`src/rtl/button_dir_ctrl_if.sv`:
```
// Processor-side bus of the button direction controller:
// the read acknowledge from the CPU plus the pending direction outputs.
interface button_dir_ctrl_if;
  logic       rd_ack;
  logic [2:0] button_reg;
  logic       dir_valid;

  modport master (output rd_ack, input button_reg, input dir_valid);
  modport slave  (input rd_ack, output button_reg, output dir_valid);
endinterface

```
`src/rtl/button_dir_ctrl.sv`:
```
// Four-button direction controller: each raw button is synchronized,
// debounced, and rising edges of the debounced level become press events.
// The highest-priority press (up > right > down > left) is latched as a
// direction code until the processor acknowledges the read.
// Optional feature macro: BTN_REVERSE_BLOCK_EN drops presses that reverse
// the last accepted direction.
module button_dir_ctrl #(
  parameter int DEBOUNCE_CYCLES = 250000
) (
  input  logic               clk,
  input  logic               reset,
  input  logic               BTNU,
  input  logic               BTNR,
  input  logic               BTND,
  input  logic               BTNL,
  button_dir_ctrl_if.slave   bus
);

  // Counter only needs to reach DEBOUNCE_CYCLES-1.
  localparam int CW = (DEBOUNCE_CYCLES > 2) ? $clog2(DEBOUNCE_CYCLES) : 1;
  localparam logic [CW-1:0] CNT_MAX = CW'(DEBOUNCE_CYCLES - 1);

  // Bit index doubles as priority order: 0 = up ... 3 = left.
  logic [3:0] w_raw;
  logic [3:0] w_press;
  logic [3:0] w_take;
  logic [2:0] w_code;

  logic [2:0] r_button;
  logic       r_valid;

  assign w_raw = {BTNL, BTND, BTNR, BTNU};

  genvar gi;
  generate
    for (gi = 0; gi < 4; gi++) begin : g_btn
      logic          r_sync1;
      logic          r_sync2;
      logic          r_stable;
      logic          r_stable_d;
      logic [CW-1:0] r_cnt;

      // Synchronize, debounce and remember the previous stable level.
      always_ff @(posedge clk or negedge reset) begin
        if (!reset) begin
          r_sync1    <= 1'b0;
          r_sync2    <= 1'b0;
          r_stable   <= 1'b0;
          r_stable_d <= 1'b0;
          r_cnt      <= '0;
        end else begin
          r_sync1    <= w_raw[gi];
          r_sync2    <= r_sync1;
          r_stable_d <= r_stable;
          if (r_sync2 == r_stable) begin
            r_cnt <= '0;
          end else if (r_cnt == CNT_MAX) begin
            r_stable <= r_sync2;
            r_cnt    <= '0;
          end else begin
            r_cnt <= r_cnt + 1'b1;
          end
        end
      end

      // A press is a 0->1 step of the debounced level.
      assign w_press[gi] = r_stable & ~r_stable_d;
    end
  endgenerate

`ifdef BTN_REVERSE_BLOCK_EN
  logic [2:0] r_last;
  logic [3:0] w_block;

  // Mask the single button whose code reverses the last direction.
  always_comb begin
    w_block = 4'b0000;
    case (r_last)
      3'd1:    w_block[2] = 1'b1;
      3'd2:    w_block[3] = 1'b1;
      3'd3:    w_block[0] = 1'b1;
      3'd4:    w_block[1] = 1'b1;
      default: w_block = 4'b0000;
    endcase
  end

  assign w_take = w_press & ~w_block;

  // Track the most recent accepted direction.
  always_ff @(posedge clk or negedge reset) begin
    if (!reset) begin
      r_last <= 3'd0;
    end else if (w_code != 3'd0) begin
      r_last <= w_code;
    end
  end
`else
  assign w_take = w_press;
`endif

  // Fixed-priority pick among surviving presses.
  always_comb begin
    w_code = 3'd0;
    if (w_take[0])      w_code = 3'd1;
    else if (w_take[1]) w_code = 3'd2;
    else if (w_take[2]) w_code = 3'd3;
    else if (w_take[3]) w_code = 3'd4;
  end

  // Latch a new press (wins over rd_ack), otherwise clear on read.
  always_ff @(posedge clk or negedge reset) begin
    if (!reset) begin
      r_button <= 3'd0;
      r_valid  <= 1'b0;
    end else if (w_code != 3'd0) begin
      r_button <= w_code;
      r_valid  <= 1'b1;
    end else if (bus.rd_ack) begin
      r_button <= 3'd0;
      r_valid  <= 1'b0;
    end
  end

  assign bus.button_reg = r_button;
  assign bus.dir_valid  = r_valid;

endmodule
```
`src/flat_wrapper.sv`:
```
// flat-port wrapper written by rule: the top's interface ports become plain ports
module button_dir_ctrl_flat 
#(
  parameter int DEBOUNCE_CYCLES = 250000
)
  (clk, reset, BTNU, BTNR, BTND, BTNL, bus_rd_ack, bus_button_reg, bus_dir_valid);
  button_dir_ctrl_if bus_i ();
  input  logic clk;
  input  logic reset;
  input  logic BTNU;
  input  logic BTNR;
  input  logic BTND;
  input  logic BTNL;
  input wire logic [$bits(bus_i.rd_ack)-1:0] bus_rd_ack;
  output wire logic [$bits(bus_i.button_reg)-1:0] bus_button_reg;
  output wire logic [$bits(bus_i.dir_valid)-1:0] bus_dir_valid;
  assign bus_i.rd_ack = bus_rd_ack;
  assign bus_button_reg = bus_i.button_reg;
  assign bus_dir_valid = bus_i.dir_valid;
  button_dir_ctrl #(.DEBOUNCE_CYCLES(DEBOUNCE_CYCLES)) u_core (.clk(clk), .reset(reset), .BTNU(BTNU), .BTNR(BTNR), .BTND(BTND), .BTNL(BTNL), .bus(bus_i));
endmodule
```
`config.mk`:
```
export PLATFORM = asap7
export DESIGN_NAME = button_dir_ctrl_flat
export DESIGN_NICKNAME = d
export VERILOG_FILES = /design/src/rtl/button_dir_ctrl_if.sv /design/src/rtl/button_dir_ctrl.sv /design/src/flat_wrapper.sv
export SDC_FILE = /design/constraint.sdc
export NUM_CORES = 1
export LEC_CHECK = 0
export ABC_AREA = 1
export BUFFER_PORTS_ARGS = -buffer_cell BUFx2_ASAP7_75t_R
export CORE_MARGIN = 1.2
export CORE_UTILIZATION = 51
export CORNER = TC
export CTS_CLUSTER_DIAMETER = 25
export DETAILED_ROUTE_END_ITERATION = 7
export GPL_TIMING_DRIVEN = 0
export PLACE_DENSITY = 0.69
export SYNTH_ARGS = -nofsm -noshare
export SYNTH_HDL_FRONTEND = slang
export SYNTH_SLANG_ARGS = --single-unit
```
`constraint.sdc`:
```
# times in ps, capacitances in fF
create_clock -name clk -period 310 [get_ports clk]
set_clock_uncertainty 15 [all_clocks]
set_input_delay 46.5 -clock clk [delete_from_list [all_inputs] [get_ports clk]]
set_output_delay 46.5 -clock clk [all_outputs]
set_load 1 [all_outputs]
```
`asap7_excerpts/config.mk`:
```
# From asap7/config.mk (excerpt)
# A value set with ?= is a default, which the design's own settings replace.
export DONT_USE_CELLS          = *x1p*_ASAP7* *xp*_ASAP7*
export DONT_USE_CELLS          += SDF* ICG*
export MIN_ROUTING_LAYER       ?= M2
export MIN_CLK_ROUTING_LAYER   ?= M4
export MAX_ROUTING_LAYER       ?= M7
```
`asap7_excerpts/tech.lef`:
```
# From asap7/lef/asap7_tech_1x_201209.lef (excerpt)
LAYER M1
  TYPE ROUTING ;
  DIRECTION VERTICAL ;
  PITCH 0.036 ;
  WIDTH 0.018 ;
END M1
LAYER M2
  TYPE ROUTING ;
  DIRECTION HORIZONTAL ;
  WIDTH 0.018 ;
  PITCH 0.045 0.036 ;
END M2
LAYER M3
  TYPE ROUTING ;
  DIRECTION VERTICAL ;
  PITCH 0.036 ;
  WIDTH 0.018 ;
END M3
LAYER M4
  TYPE ROUTING ;
  DIRECTION HORIZONTAL ;
  PITCH 0.048 ;
  WIDTH 0.024 ;
END M4
LAYER M5
  TYPE ROUTING ;
  DIRECTION VERTICAL ;
  PITCH 0.048 ;
  WIDTH 0.024 ;
END M5
LAYER M6
  TYPE ROUTING ;
  DIRECTION HORIZONTAL ;
  PITCH 0.064 ;
  WIDTH 0.032 ;
END M6
LAYER M7
  TYPE ROUTING ;
  DIRECTION VERTICAL ;
  PITCH 0.064 ;
  WIDTH 0.032 ;
  TYPE ROUTING ;
  DIRECTION VERTICAL ;
END M7
# From asap7/lef/asap7sc7p5t_28_R_1x_220121a.lef (excerpt)
SITE asap7sc7p5t
  CLASS CORE ;
  SIZE 0.054 BY 0.270 ;
END asap7sc7p5t
```
`asap7_excerpts/setRC.tcl`:
```
# From asap7/setRC.tcl (excerpt)
# kohm/um and fF/um, for estimates until the routed wires are extracted.
set_layer_rc -layer M2 -resistance 4.62311E-02 -capacitance 1.84542E-01
set_layer_rc -layer M3 -resistance 3.63251E-02 -capacitance 1.53955E-01
set_layer_rc -layer M4 -resistance 2.03083E-02 -capacitance 1.89434E-01
set_layer_rc -layer M5 -resistance 1.93005E-02 -capacitance 1.71593E-01
set_layer_rc -layer M6 -resistance 1.18619E-02 -capacitance 1.76146E-01
set_layer_rc -layer M7 -resistance 1.25311E-02 -capacitance 1.47030E-01
set_wire_rc -signal -resistance 3.23151E-02 -capacitance 1.73323E-01
set_wire_rc -clock -resistance 5.13971E-02 -capacitance 1.44549E-01
```
`asap7_excerpts/cells.lib`:
```
/* Excerpt of the cell library that the flow read, with its values unchanged. It holds, for a
   selection of cell families, the type with the most instances after synthesis of the first run. It
   also covers part of the worst setup path after synthesis of the first run. Some of that path's
   arcs have their delay table, with only the index points near the path's slews and loads. Of an
   arc's conditions, only those that set its delay on the path are kept. The other tables are
   samples, cut to their first index points. Units and nominal conditions, the same in each file,
   are given once. Everything else is left out. */
/* asap7/lib/NLDM/asap7sc7p5t_INVBUF_RVT_TT_nldm_220122.lib.gz */
library (asap7sc7p5t_INVBUF_RVT_TT_nldm_211120) {
  delay_model : table_lookup;
  capacitive_load_unit (1,ff);
  leakage_power_unit : "1pW";
  time_unit : "1ps";
  voltage_unit : "1V";
  nom_temperature : 25;
  nom_voltage : 0.7;
  operating_conditions (PVT_0P7V_25C) {
    process : 1;
    temperature : 25;
    voltage : 0.7;
  }
  cell (INVx1_ASAP7_75t_R) {
    area : 0.04374;
    leakage_power () {
      value : 51.1588;
    }
    pin (Y) {
      direction : output;
      function : "!A";
    }
    pin (A) {
      direction : input;
      capacitance : 0.619928;
    }
  }
}
/* asap7/lib/NLDM/asap7sc7p5t_SEQ_RVT_TT_nldm_220123.lib */
library (asap7sc7p5t_SEQ_RVT_TT_nldm_220123) {
  lu_table_template (delay_template_7x7) {
    variable_1 : input_net_transition;
    variable_2 : total_output_net_capacitance;
  }
  power_lut_template (passive_power_template_7x1) {
    variable_1 : input_transition_time;
  }
  cell (DFFASRHQNx1_ASAP7_75t_R) {
    area : 0.37908;
    leakage_power () {
      value : 288.555;
    }
    pin (QN) {
      direction : output;
      function : "IQN";
      timing () {
        related_pin : "CLK";
        timing_sense : non_unate;
        timing_type : rising_edge;
        cell_rise (delay_template_7x7) {
          index_1 ("5, 10, 20");
          index_2 ("2.88, 5.76");
          values ( \
            "65.0016, 79.1087", \
            "66.7304, 80.8384", \
            "70.0939, 84.197" \
          );
        }
      }
    }
    pin (CLK) {
      direction : input;
      capacitance : 0.462899;
      internal_power () {
        when : "(!D * !RESETN * !SETN * !QN)";
        rise_power (passive_power_template_7x1) {
          index_1 ("5, 10");
          values ( \
            "0.267014, 0.264108" \
          );
        }
      }
    }
    pin (D) {
      direction : input;
      capacitance : 0.561679;
    }
    pin (RESETN) {
      direction : input;
      capacitance : 0.73979;
    }
    pin (SETN) {
      direction : input;
      capacitance : 1.07945;
    }
    ff (IQN,IQNN) {
      clear : "!SETN";
      clocked_on : "CLK";
      next_state : "!D";
      preset : "!RESETN";
    }
  }
}
/* asap7/lib/NLDM/asap7sc7p5t_SIMPLE_RVT_TT_nldm_211120.lib.gz */
library (asap7sc7p5t_SIMPLE_RVT_TT_nldm_211120) {
  lu_table_template (delay_template_7x7_x1) {
    variable_1 : input_net_transition;
    variable_2 : total_output_net_capacitance;
  }
  power_lut_template (power_template_7x7_x1) {
    variable_1 : input_transition_time;
    variable_2 : total_output_net_capacitance;
  }
  cell (AND3x1_ASAP7_75t_R) {
    area : 0.08748;
    leakage_power () {
      value : 100.76;
    }
    pin (Y) {
      direction : output;
      function : "(A * B * C)";
    }
    pin (A) {
      direction : input;
      capacitance : 0.589755;
    }
    pin (B) {
      direction : input;
      capacitance : 0.553015;
    }
    pin (C) {
      direction : input;
      capacitance : 0.55229;
    }
  }
  cell (NAND2x1_ASAP7_75t_R) {
    area : 0.08748;
    leakage_power () {
      value : 91.2355;
    }
    pin (Y) {
      direction : output;
      function : "(!A) + (!B)";
      timing () {
        related_pin : "A";
        timing_sense : negative_unate;
        timing_type : combinational;
        cell_rise (delay_template_7x7_x1) {
          index_1 ("20, 40, 80");
          index_2 ("2.88, 5.76, 11.52");
          values ( \
            "24.5881, 36.0576, 58.8838", \
            "32.1452, 43.7216, 66.2966", \
            "43.9521, 58.3469, 81.6269" \
          );
        }
      }
    }
    pin (A) {
      direction : input;
      capacitance : 0.990183;
    }
    pin (B) {
      direction : input;
      capacitance : 0.990331;
    }
  }
  cell (NOR2x1_ASAP7_75t_R) {
    area : 0.08748;
    leakage_power () {
      value : 82.0628;
    }
    pin (Y) {
      direction : output;
      function : "(!A * !B)";
      timing () {
        related_pin : "B";
        timing_sense : negative_unate;
        timing_type : combinational;
        cell_fall (delay_template_7x7_x1) {
          index_1 ("40, 80");
          index_2 ("1.44, 2.88");
          values ( \
            "19.5744, 26.2043", \
            "25.9605, 35.1044" \
          );
        }
      }
      internal_power () {
        related_pin : "B";
        rise_power (power_template_7x7_x1) {
          index_1 ("5, 10, 20");
          index_2 ("0.72, 1.44, 2.88");
          values ( \
            "0.228081, 0.232551, 0.235763", \
            "0.22085, 0.227728, 0.229636", \
            "0.215885, 0.21955, 0.223622" \
          );
        }
      }
    }
    pin (A) {
      direction : input;
      capacitance : 1.00136;
    }
    pin (B) {
      direction : input;
      capacitance : 1.01718;
    }
  }
  cell (NOR3x1_ASAP7_75t_R) {
    area : 0.16038;
    pin (Y) {
      direction : output;
      function : "(!A * !B * !C)";
      timing () {
        related_pin : "A";
        timing_sense : negative_unate;
        timing_type : combinational;
        cell_fall (delay_template_7x7_x1) {
          index_1 ("20, 40");
          index_2 ("0.72, 1.44, 2.88");
          values ( \
            "13.0715, 16.1143, 21.1043", \
            "17.0193, 21.0426, 27.5127" \
          );
        }
      }
    }
    pin (A) {
      direction : input;
      capacitance : 1.31584;
    }
    pin (B) {
      direction : input;
      capacitance : 1.27821;
    }
    pin (C) {
      direction : input;
      capacitance : 1.2352;
    }
  }
  cell (XNOR2x2_ASAP7_75t_R) {
    area : 0.16038;
    pin (Y) {
      direction : output;
      function : "(A * B) + (!A * !B)";
      timing () {
        related_pin : "B";
        timing_sense : negative_unate;
        timing_type : combinational;
        when : "!A";
        cell_fall (delay_template_7x7_x1) {
          index_1 ("20, 40, 80");
          index_2 ("1.44, 2.88");
          values ( \
            "38.2382, 41.883", \
            "42.1618, 45.8018", \
            "47.7911, 51.4048" \
          );
        }
      }
    }
    pin (A) {
      direction : input;
      capacitance : 0.972655;
    }
    pin (B) {
      direction : input;
      capacitance : 0.940348;
    }
  }
}
```
The excerpt's cells in the synthesized netlist of the first run --
Instances and area:
- DFFASRHQNx1 | count 92, total area 34.875 µm²
- NOR2x1 | count 68, total area 5.949 µm²
- NAND2x1 | count 65, total area 5.686 µm²
- INVx1 | count 65, total area 2.843 µm²
- AND3x1 | count 40, total area 3.499 µm²
- NOR3x1 | count 5, total area 0.802 µm²
- XNOR2x2 | count 3, total area 0.481 µm²
- other types (21) | count 162, total area 18.546 µm²
- all cells | count 500, total area 72.681 µm²

Worst setup path after synthesis of the first run, arc by arc --
OpenSTA, ideal clock, no wires.
Start of the path: kind reg-to-reg, launch clock arrival 0.0 ps
Arc by arc:
- DFFASRHQNx1 | pins CLK->QN, transitions rise->rise, input transition 0.0 ps, fanout 5, load capacitance 4.80 fF, arc delay 72.7 ps, arrival at the output 72.7 ps
- NOR2x1 | pins B->Y, transitions rise->fall, input transition 55.3 ps, fanout 2, load capacitance 1.91 fF, arc delay 24.5 ps, arrival at the output 97.2 ps
- NAND2x1 | pins A->Y, transitions fall->rise, input transition 26.0 ps, fanout 2, load capacitance 3.37 fF, arc delay 28.8 ps, arrival at the output 125.9 ps
- NOR3x1 | pins A->Y, transitions rise->fall, input transition 38.4 ps, fanout 2, load capacitance 2.28 fF, arc delay 24.4 ps, arrival at the output 150.3 ps
- NAND2x1 | pins B->Y, transitions fall->rise, input transition 30.8 ps, fanout 5, load capacitance 3.54 fF, arc delay 29.2 ps, arrival at the output 179.6 ps
- XNOR2x2 | pins B->Y, transitions rise->fall, input transition 38.5 ps, fanout 1, load capacitance 1.01 fF, arc delay 40.8 ps, arrival at the output 220.3 ps
- NOR2x1 | pins B->Y, transitions fall->rise, input transition 11.2 ps, fanout 1, load capacitance 0.56 fF, arc delay 9.3 ps, arrival at the output 229.7 ps
At the end point: arrival time 229.7 ps, data required time 274.0 ps, setup slack 44.3 ps

==> flow_metrics.env, run 1 <==
export IMPL_netlist_top_cells_area="DFFASRHQNx1 (48%), NOR2x1 (8.2%), NAND2x1 (7.8%)"
export IMPL_ant_nets=0
export IMPL_grt_max_degree=46
export IMPL_wl_per_cell_um=1.44
export IMPL_routed_wl_m4_um=50
export IMPL_top_register="u_core.g_btn.r_cnt"
export IMPL_slowest_delay_ps=85
export IMPL_synthCells=500
export IMPL_ir_worst_vdd_mv=2.38
export IMPL_synth_top_area_frac=0.480
export IMPL_synth_cell_types=28
export IMPL_worstMarginPinSlew_ps=101
export IMPL_synthFlopType="DFFASRHQNx1"
export IMPL_max_freq_mhz=3490
export IMPL_avgSynthCellArea_um2=0.145
export IMPL_cp_max_fo=5
export IMPL_cts_sinks=92
export IMPL_async_flop_share=1.00
export IMPL_leakage_nw=54.1
export IMPL_clockRootBuffer="BUFx4"
export IMPL_post_drt_via_cell_ratio=5.98
export IMPL_grt_pass1_vias=4232
export IMPL_nets=638
export IMPL_clkTransAtPathRegs_ps=26
export IMPL_wl_m2_um=425
export IMPL_cp_slowest_cell="DFFASRHQNx1"
export IMPL_cp_startpoint="u_core.g_btn[0].r_cnt[4]"
export IMPL_ys_warn_count=1
export IMPL_period_minus_slack_ps=287
export IMPL_syn_area_um2=72.7
export IMPL_grt_pass1_wl_mm=1.83
export IMPL_syn_to_final_growth_pct=15.2
export IMPL_ys_seq_elements=92
export IMPL_cp_required_ps=343
export IMPL_gr_total_overflow=0
export IMPL_nFillCells=730
export IMPL_drt_pass1_iterations=6
export IMPL_critPathArrivalTime_ps=320
export IMPL_r2r_slack_ps=23
export IMPL_clk_latency_ps=66
export IMPL_layout_common_cells="DFFASRHQNx1 (92), TIEHIx1 (92), NOR2x1 (68)"
export IMPL_rsz0062_at_grt="false"
export IMPL_critPathKind="reg -> reg"
export IMPL_multi_input_area_um2=34.5
export IMPL_htree_levels=3
export IMPL_antenna_cells=0
export IMPL_power_density_nw_per_um2=5470
export IMPL_highest_layer="M5"
export IMPL_gp_congestion=0.491
export IMPL_drtIter0Drc=72
export IMPL_critPathLaunchType="register"
export IMPL_setup_violations=0
export IMPL_tns_ps=0
export IMPL_cts_buffers_inserted=9
export IMPL_post_cts_setup_buffer_count=0
export IMPL_dieWidth_um=14.3
export IMPL_regArea_um2=34.9
export IMPL_yosysSeqAreaShare=0.480
export IMPL_hpwl_um=762
export IMPL_period_share=0.925
export IMPL_die_area_um2=206
export IMPL_cts_path_max_buffers=2
export IMPL_cp_cell_sequence="NOR2x1 > NAND2x1 > NOR3x1 > NAND2x1 > XNOR2x2 > NOR2x1"
export IMPL_wl_m3_um=541
export IMPL_wl_mm=1.04
export IMPL_port_buffers=10
export IMPL_grt_usage=0.0657
export IMPL_initial_core_util=0.527
export IMPL_io_pin_count=11
export IMPL_coreArea_um2=138
export IMPL_drive_gt1_frac=0.192
export IMPL_outcome="completed"
export IMPL_hp_start="bus_rd_ack"
export IMPL_drv_cap=0
export IMPL_cp_end_kind="register"
export IMPL_utilization=0.607
export IMPL_largest_reg_flops=72
export IMPL_num_vias=4316
export IMPL_maxSlewViolCount=0
export IMPL_r2r_start="u_core.g_btn[0].r_cnt[4]"
export IMPL_yosysTopAreaCell="DFFASRHQNx1"
export IMPL_hold_class="in -> reg"
export IMPL_placedCellCount=689
export IMPL_hold_viol_final=0
export IMPL_whs_ps=5.13
export IMPL_fp_dieH_um=14.3
export IMPL_finalNonFillerCells=722
export IMPL_slew_headroom=0.683
export IMPL_rows=43
export IMPL_cts_tree="built"
export IMPL_drc_errors=0
[worst paths after layout]
path	to	depth (start not counted)
min	u_core.bus.button_reg[2]	4
min reg2reg	u_core.g_btn[0].r_sync2	1
max reg2reg	u_core.g_btn[0].r_cnt[12]	6
max in group asynchronous	u_core.g_btn[2].r_cnt[3]	4
max	u_core.g_btn[0].r_cnt[12]	6
min in group asynchronous	u_core.g_btn[0].r_cnt[5]	4
[cells by family (layout without fill, tap and decap cells)]
| kind of cell | after synthesis | count (layout) | synth area share |
|---|---|---|---|
| flip-flops | 92 | 92 | 0.480 |
| buffers and inverters | 71 | 116 | 0.0455 |
| XOR/XNOR | 14 | 14 | 0.0311 |
| AND/OR/NAND/NOR | 248 | 248 | 0.332 |
| other | 1 | 92 | 0.000602 |
| AO/OA/AOI/OAI | 74 | 74 | 0.111 |
[layer usage]
metal,track usage,up-vias
M5,0.0210,0
M2,0.147,2437
M6,0,0
M7,0,-
M1,-,1754
M4,0.0150,17
M3,0.138,108
[cell usage after synthesis (4+ instances only)]
master	number
AOI21x1	24
AND2x2	22
NOR2x1	68
AND3x1	40
OR3x1	7
NAND2x2	8
AO21x1	15
OAI21x1	21
NOR3x1	5
OR2x2	4
NOR2x2	9
DFFASRHQNx1	92
XOR2x2	10
AND4x1	4
INVx1	65
OA21x2	13
NAND3x1	13
NAND2x1	65
[what timing repair did]
| item | in CTS | in global routing |
|---|---|---|
| setup endpoints to repair | 0 | 0 |
| resized for setup | 0 | 0 |
| hold buffers | 17 | 0 |
| hold endpoints to repair | 98 | 0 |
[layout make-up]
| class | instances | area share |
|---|---|---|
| buffer | 2 | 0.00261 |
| clock buffer | 13 | 0.0172 |
| clock inverter | 3 | 0.00279 |
| inverter | 69 | 0.0369 |
| multi-input combinational | 336 | 0.412 |
| sequential | 92 | 0.417 |
| tap | 86 | 0.0300 |
| tie | 92 | 0.0481 |
| timing repair buffer | 29 | 0.0341 |
[report_power, final]
part | total (mW) | switching (mW) | internal [mW]
combinational | 0.0432 | 0.0287 | 0.0145
sequential | 0.211 | 0.00428 | 0.206
clock | 0.204 | 0.117 | 0.0870
[critical path: cells and delay by family, from the launching register on]
| kind | cells | cell delay (ps) |
|---|---|---|
| DFF | 1 | 85 |
| xor gates and xnor gates | 1 | 42 |
| and+or+nand+nor | 5 | 126 |
[per-stage QoR]
step                worst slack (ps)  area (µm²)  total power [mW]
finish                          23.4        83.7             0.457
global route                    12.4        83.7             0.473
CTS                             23.7        83.7             0.461
detailed placement              27.3        80.8             0.257
global placement                27.9        79.9             0.253
floorplan                       44.3        76.7             0.243
(Power assumes the default switching activity.)
==> run 2: changes to the inputs <==
--- a/config.mk
+++ b/config.mk
@@ -5,7 +5,6 @@
 export SDC_FILE = /design/constraint.sdc
 export NUM_CORES = 1
 export LEC_CHECK = 0
-export ABC_AREA = 1
 export BUFFER_PORTS_ARGS = -buffer_cell BUFx2_ASAP7_75t_R
 export CORE_MARGIN = 1.2
 export CORE_UTILIZATION = 51
@@ -13,6 +12,7 @@
 export CTS_CLUSTER_DIAMETER = 25
 export DETAILED_ROUTE_END_ITERATION = 7
 export GPL_TIMING_DRIVEN = 0
+export MAX_ROUTING_LAYER = M5
 export PLACE_DENSITY = 0.69
 export SYNTH_ARGS = -nofsm -noshare
 export SYNTH_HDL_FRONTEND = slang
==> constraint.sdc (replaced) <==
# times in ps, capacitances in fF
create_clock -name clk -period 340 [get_ports clk]
set_clock_uncertainty 15 [all_clocks]
set_input_delay 51 -clock clk [delete_from_list [all_inputs] [get_ports clk]]
set_output_delay 51 -clock clk [all_outputs]
set_load 1 [all_outputs]
==> flow_metrics.env, run 2 <==
export IMPL_outcome="completed"
export IMPL_die_area_um2=190
export IMPL_regArea_um2=34.9
export IMPL_yosysSeqAreaShare=0.526
export IMPL_synthFlopType="DFFASRHQNx1"
export IMPL_htree_levels=3
export IMPL_slowest_delay_ps=82
export IMPL_clockRootBuffer="BUFx4"
export IMPL_netlist_top_cells_area="DFFASRHQNx1 (53%), AND3x1 (6.1%), NAND2x1 (5.7%)"
export IMPL_timing_rr_end="u_core.g_btn[3].r_cnt[4]"
export IMPL_cts_buffers_inserted=9
export IMPL_yosysTopAreaCell="DFFASRHQNx1"
export IMPL_num_vias=4249
export IMPL_drt_pass1_iterations=3
export IMPL_dieWidth_um=13.8
export IMPL_initial_core_util=0.528
export IMPL_synth_top_area_frac=0.526
export IMPL_critPathArrivalTime_ps=350
export IMPL_drtIter0Drc=181
export IMPL_wl_per_cell_um=1.62
export IMPL_synth_cell_types=32
export IMPL_drv_cap=0
export IMPL_ys_warn_count=1
export IMPL_multi_input_area_um2=28.9
export IMPL_hold_viol_final=0
export IMPL_cp_num_buf_inv=0
export IMPL_finalNonFillerCells=634
export IMPL_wl_mm=1.02
export IMPL_largest_reg_flops=72
export IMPL_cp_max_fo=7
export IMPL_fp_dieH_um=13.8
export IMPL_rsz0062_at_grt="false"
export IMPL_cts_path_max_buffers=2
export IMPL_critPathLaunchType="register"
export IMPL_utilization=0.615
export IMPL_slew_headroom=0.795
export IMPL_layout_common_cells="DFFASRHQNx1 (92), TIEHIx1 (92), AND3x1 (46)"
export IMPL_grt_usage=0.0897
export IMPL_r2r_start="u_core.g_btn[3].r_cnt[0]"
export IMPL_post_drt_via_cell_ratio=6.70
export IMPL_period_share=0.896
export IMPL_synth_common_cells="DFFASRHQNx1 (92), AND3x1 (46), NAND2x1 (43)"
export IMPL_crit_top_cell="OR5x1"
export IMPL_drc_errors=0
export IMPL_post_cts_setup_buffer_count=0
export IMPL_drive_gt1_frac=0.225
export IMPL_cp_cell_sequence="OR5x1 > OR5x1 > OA21x2 > AND2x2"
export IMPL_max_freq_mhz=3280
export IMPL_grt_pass1_wl_mm=1.77
export IMPL_power_density_nw_per_um2=5400
export IMPL_io_pin_count=11
export IMPL_nFillCells=661
export IMPL_async_flop_share=1.00
export IMPL_cp_end_kind="register"
export IMPL_ant_nets=0
export IMPL_syn_to_final_growth_pct=16.4
export IMPL_yosysMostFrequentCell="DFFASRHQNx1"
export IMPL_setup_violations=0
export IMPL_maxSlewViolCount=0
export IMPL_grt_max_degree=47
export IMPL_r2r_cells=4
export IMPL_hold_class="in -> reg"
export IMPL_top_register="u_core.g_btn.r_cnt"
export IMPL_nets=554
export IMPL_min_path_cells=4
export IMPL_tns_ps=0
export IMPL_gp_congestion=0.519
export IMPL_clkTransAtPathRegs_ps=27
export IMPL_cp_required_ps=386
export IMPL_period_minus_slack_ps=305
export IMPL_placedCellCount=601
export IMPL_r2r_slack_ps=35
export IMPL_hold_end="u_core.bus.button_reg[2]"
export IMPL_ys_seq_elements=92
export IMPL_fin_ws_ps=35.4
export IMPL_syn_area_um2=66.3
export IMPL_antenna_cells=0
export IMPL_avgSynthCellArea_um2=0.159
export IMPL_port_buffers=10
export IMPL_critPathKind="reg -> reg"
export IMPL_ir_worst_vdd_mv=1.80
export IMPL_grt_pass1_vias=3992
export IMPL_cp_slowest_cell="DFFASRHQNx1"
export IMPL_hp_start="bus_rd_ack"
export IMPL_clk_latency_ps=65
export IMPL_rows=41
export IMPL_dp_slack_ps=39.4
export IMPL_cts_tree="built"
export IMPL_cts_sinks=92
export IMPL_synthCells=416
export IMPL_gr_total_overflow=0
export IMPL_hpwl_um=713
export IMPL_coreArea_um2=126
export IMPL_cp_top_family="simple AND/OR/NAND/NOR gates"
export IMPL_worstMarginPinSlew_ps=65.5
export IMPL_leakage_nw=50.2
-- run 2: worst register-to-register path: stages, from the launching register on --
cell and delay [ps]:
DFFASRHQNx1 82, OR5x1 75, OR5x1 62, OA21x2 40, AND2x2 27
-- run 2: cell families (layout without fill, tap and decap cells) --
family	count (synthesis)	count (layout)	synth area share
and+or+nand+nor	207	207	0.294
other	1	92	0.000660
buffers and inverters	47	92	0.0369
DFF	92	92	0.526
AOI/OAI and AO/OA	54	54	0.106
xor gates and xnor gates	15	15	0.0363
-- run 2: power by group --
part,switching [mW],internal (mW)
clock network,0.106,0.0794
logic,0.0219,0.0153
registers,0.00585,0.189
total,0.134,0.283
-- run 2: worst max path at each step --
stage | start | endpoint | slack (ps) | depth (start not counted)
2_1_floorplan | u_core.g_btn[0].r_cnt[0] | u_core.g_btn[0].r_cnt[15] | 52 | 5
3_3_place_gp | u_core.g_btn[3].r_cnt[0] | u_core.g_btn[3].r_cnt[4] | 41 | 4
3_5_place_dp | u_core.g_btn[0].r_cnt[0] | u_core.g_btn[0].r_cnt[15] | 39 | 5
4_1_cts | u_core.g_btn[0].r_cnt[0] | u_core.g_btn[0].r_cnt[17] | 36 | 5
5_1_grt | u_core.g_btn[0].r_cnt[0] | u_core.g_btn[0].r_cnt[17] | 30 | 5
6_report | u_core.g_btn[3].r_cnt[0] | u_core.g_btn[3].r_cnt[4] | 35 | 4
-- run 2: timing repair --
| action | in CTS | in global routing |
|---|---|---|
| hold buffers | 14 | 3 |
| resized for setup | 0 | 0 |
| endpoints found under the hold margin | 98 | 3 |
-- run 2: metrics by stage --
step | power [mW] | hold WS [ps] | cell area [µm²]
after floorplan | 0.222 | 14.8 | 70.3
after global placement | 0.231 | 32.1 | 73.4
after detailed placement | 0.235 | 32.2 | 74.3
after CTS | 0.420 | 0.0119 | 77.0
after global routing | 0.430 | 10.5 | 77.2
final | 0.417 | 12.1 | 77.2
-- run 2: layout make-up --
| class | count | share of cell area |
|---|---|---|
| sequential | 92 | 0.452 |
| multi-input combinational | 276 | 0.375 |
| tie | 92 | 0.0521 |
| timing repair buffer | 29 | 0.0370 |
| tap | 82 | 0.0310 |
| inverter | 36 | 0.0204 |
| clock buffer | 13 | 0.0187 |
| buffer | 11 | 0.0113 |
| clock inverter | 3 | 0.00302 |
-- run 2: metal layers --
metal | GRT usage | up-vias | routed length (µm)
M1 | - | 1628 | -
M6 | - | 0 | 0
M2 | 0.165 | 2458 | 432
M7 | - | - | 0
M5 | 0.0221 | 0 | 20
M4 | 0.0129 | 16 | 51
M3 | 0.138 | 147 | 519
==> run 3: changes to the inputs <==
--- a/config.mk
+++ b/config.mk
@@ -14,6 +14,7 @@
 export GPL_TIMING_DRIVEN = 0
 export MAX_ROUTING_LAYER = M5
 export PLACE_DENSITY = 0.69
+export SLEW_MARGIN = 20
 export SYNTH_ARGS = -nofsm -noshare
 export SYNTH_HDL_FRONTEND = slang
 export SYNTH_SLANG_ARGS = --single-unit
==> constraint.sdc (replaced) <==
# times in ps, capacitances in fF
create_clock -name clk -period 340 [get_ports clk]
set_clock_uncertainty 15 [all_clocks]
set_input_delay 51 -clock clk [delete_from_list [all_inputs] [get_ports clk]]
set_output_delay 51 -clock clk [all_outputs]
set_load 0.5 [all_outputs]
==> flow_metrics.env, run 3 (synthesis gave the netlist of run 2 again) <==
export IMPL_gp_congestion=0.519
export IMPL_r2r_start="u_core.g_btn[0].r_cnt[0]"
export IMPL_gr_total_overflow=0
export IMPL_power_density_nw_per_um2=5370
export IMPL_cp_max_fo=7
export IMPL_period_minus_slack_ps=302
export IMPL_outcome="completed"
export IMPL_wl_per_cell_um=1.61
export IMPL_cts_sinks=92
export IMPL_dieWidth_um=13.8
export IMPL_grt_max_degree=38
export IMPL_cp_endpoint="u_core.g_btn[0].r_cnt[15]"
export IMPL_cp_end_kind="register"
export IMPL_critPathLaunchType="register"
export IMPL_power_mw=0.413
export IMPL_r2r_slack_ps=38
export IMPL_htree_levels=3
export IMPL_cp_required_ps=389
export IMPL_rows=41
export IMPL_cts_path_max_buffers=2
export IMPL_num_vias=4183
export IMPL_period_share=0.889
export IMPL_clk_latency_ps=66
export IMPL_worstMarginPinSlew_ps=114
export IMPL_setup_violations=0
export IMPL_nets=554
export IMPL_coreArea_um2=126
export IMPL_hold_class="in -> reg"
export IMPL_ant_nets=0
export IMPL_initial_core_util=0.528
export IMPL_grt_pass1_wl_mm=1.76
export IMPL_timing_rr_end="u_core.g_btn[0].r_cnt[15]"
export IMPL_io_pin_count=11
export IMPL_drv_cap=0
export IMPL_rsz0062_at_grt="false"
export IMPL_tns_ps=0
export IMPL_top_register="u_core.g_btn.r_cnt"
export IMPL_drc_errors=0
export IMPL_layout_common_cells="DFFASRHQNx1 (92), TIEHIx1 (92), AND3x1 (46)"
export IMPL_slew_headroom=0.643
export IMPL_hpwl_um=713
export IMPL_grt_pass1_vias=3940
export IMPL_r2r_cells=5
export IMPL_cts_buffers_inserted=9
export IMPL_grt_busiest_layer="M2"
export IMPL_critPathArrivalTime_ps=351
export IMPL_post_drt_via_cell_ratio=6.60
export IMPL_clkTransAtPathRegs_ps=27
export IMPL_wl_m3_um=518
export IMPL_wl_m2_um=426
export IMPL_nFillCells=666
export IMPL_drtIter0Drc=177
export IMPL_critPathKind="reg -> reg"
export IMPL_antenna_cells=0
export IMPL_cts_tree="built"
export IMPL_cp_startpoint="u_core.g_btn[0].r_cnt[0]"
export IMPL_m3_usage=0.134
export IMPL_m2_usage=0.167
export IMPL_drt_pass1_iterations=3
export IMPL_maxSlewViolCount=0
export IMPL_port_buffers=10
export IMPL_fin_ws_ps=37.8
export IMPL_grt_usage=0.0890
export IMPL_wl_mm=1.02
export IMPL_routed_wl_m4_um=54
export IMPL_drive_gt1_frac=0.225
export IMPL_ir_worst_vdd_mv=1.90
export IMPL_max_freq_mhz=3310
export IMPL_fp_dieH_um=13.8
export IMPL_largest_reg_flops=72
export IMPL_post_cts_setup_buffer_count=0
export IMPL_dp_slack_ps=39.6
export IMPL_clockRootBuffer="BUFx4"
export IMPL_leakage_nw=49.7
export IMPL_hold_viol_final=0
export IMPL_die_area_um2=190
export IMPL_grt_use_m4=0.0135
export IMPL_syn_to_final_growth_pct=16.1
[run 3: cell count changes in the layout (fill, tap and decap cells not counted)]
cell     before  now
INVx3         2    1
INVx4         1    2
BUFx10        1    0
BUFx16f       0    2
BUFx24        2    0
BUFx8         1    2
[run 3: repair_timing]
| action | CTS | global route |
|---|---|---|
| gates resized for setup | 0 | 0 |
| hold endpoints to repair | 31 | 3 |
| hold buffers | 14 | 3 |
[run 3: where the power goes]
group / switching [mW] / internal, mW
sequential: 0.00582 / 0.189
clock: 0.105 / 0.0771
combinational: 0.0219 / 0.0143
[run 3: per-layer routing]
layer,up-vias,share of wire
M1,1628,-
M2,2388,0.42
M3,151,0.51
M4,16,0.053
M5,0,0.019
M6,0,0
M7,-,0
[run 3: worst min path at each step]
| stage | startpoint | end | slack (ps) | depth (start not counted) |
|---|---|---|---|---|
| after global placement | u_core.g_btn[3].r_sync1 | u_core.g_btn[3].r_sync2 | 32 | 1 |
| after global routing | bus_rd_ack | u_core.bus.button_reg[2] | 10 | 4 |
| after floorplan | reset | u_core.bus.button_reg[0] | 15 | 0 |
| after CTS | BTND | u_core.g_btn[2].r_sync1 | 0.2 | 3 |
| final | bus_rd_ack | u_core.bus.button_reg[2] | 11 | 4 |
| after detailed placement | u_core.g_btn[0].r_sync1 | u_core.g_btn[0].r_sync2 | 33 | 1 |
[run 3: worst max-delay path: stages, from the launching register on]
cell and delay, ps:
DFFASRHQNx1 82, OR5x1 70, OR5x1 50, BUFx3 26, OR4x1 39, AND3x2 19
[run 3: stage by stage]
stage	cell area [µm²]	instances	utilization	hold WS (ps)
2_1_floorplan	70.3	507	-	14.8
3_5_place_dp	74.1	601	0.590	32.8
4_1_cts	76.7	631	0.611	0.169
5_1_grt	77.0	634	0.613	9.89
3_3_place_gp	73.4	599	0.585	32.1
6_report	77.0	634	0.613	11.4
[run 3: cell type report]
class,instances,area (µm²),area share
buffer,11,0.875,0.0114
tie,92,4.02,0.0523
timing repair buffer,29,2.62,0.0341
inverter,36,1.57,0.0205
tap,82,2.39,0.0311
sequential,92,34.9,0.453
clock buffer,13,1.41,0.0184
clock inverter,3,0.248,0.00322
multi-input combinational,276,28.9,0.376
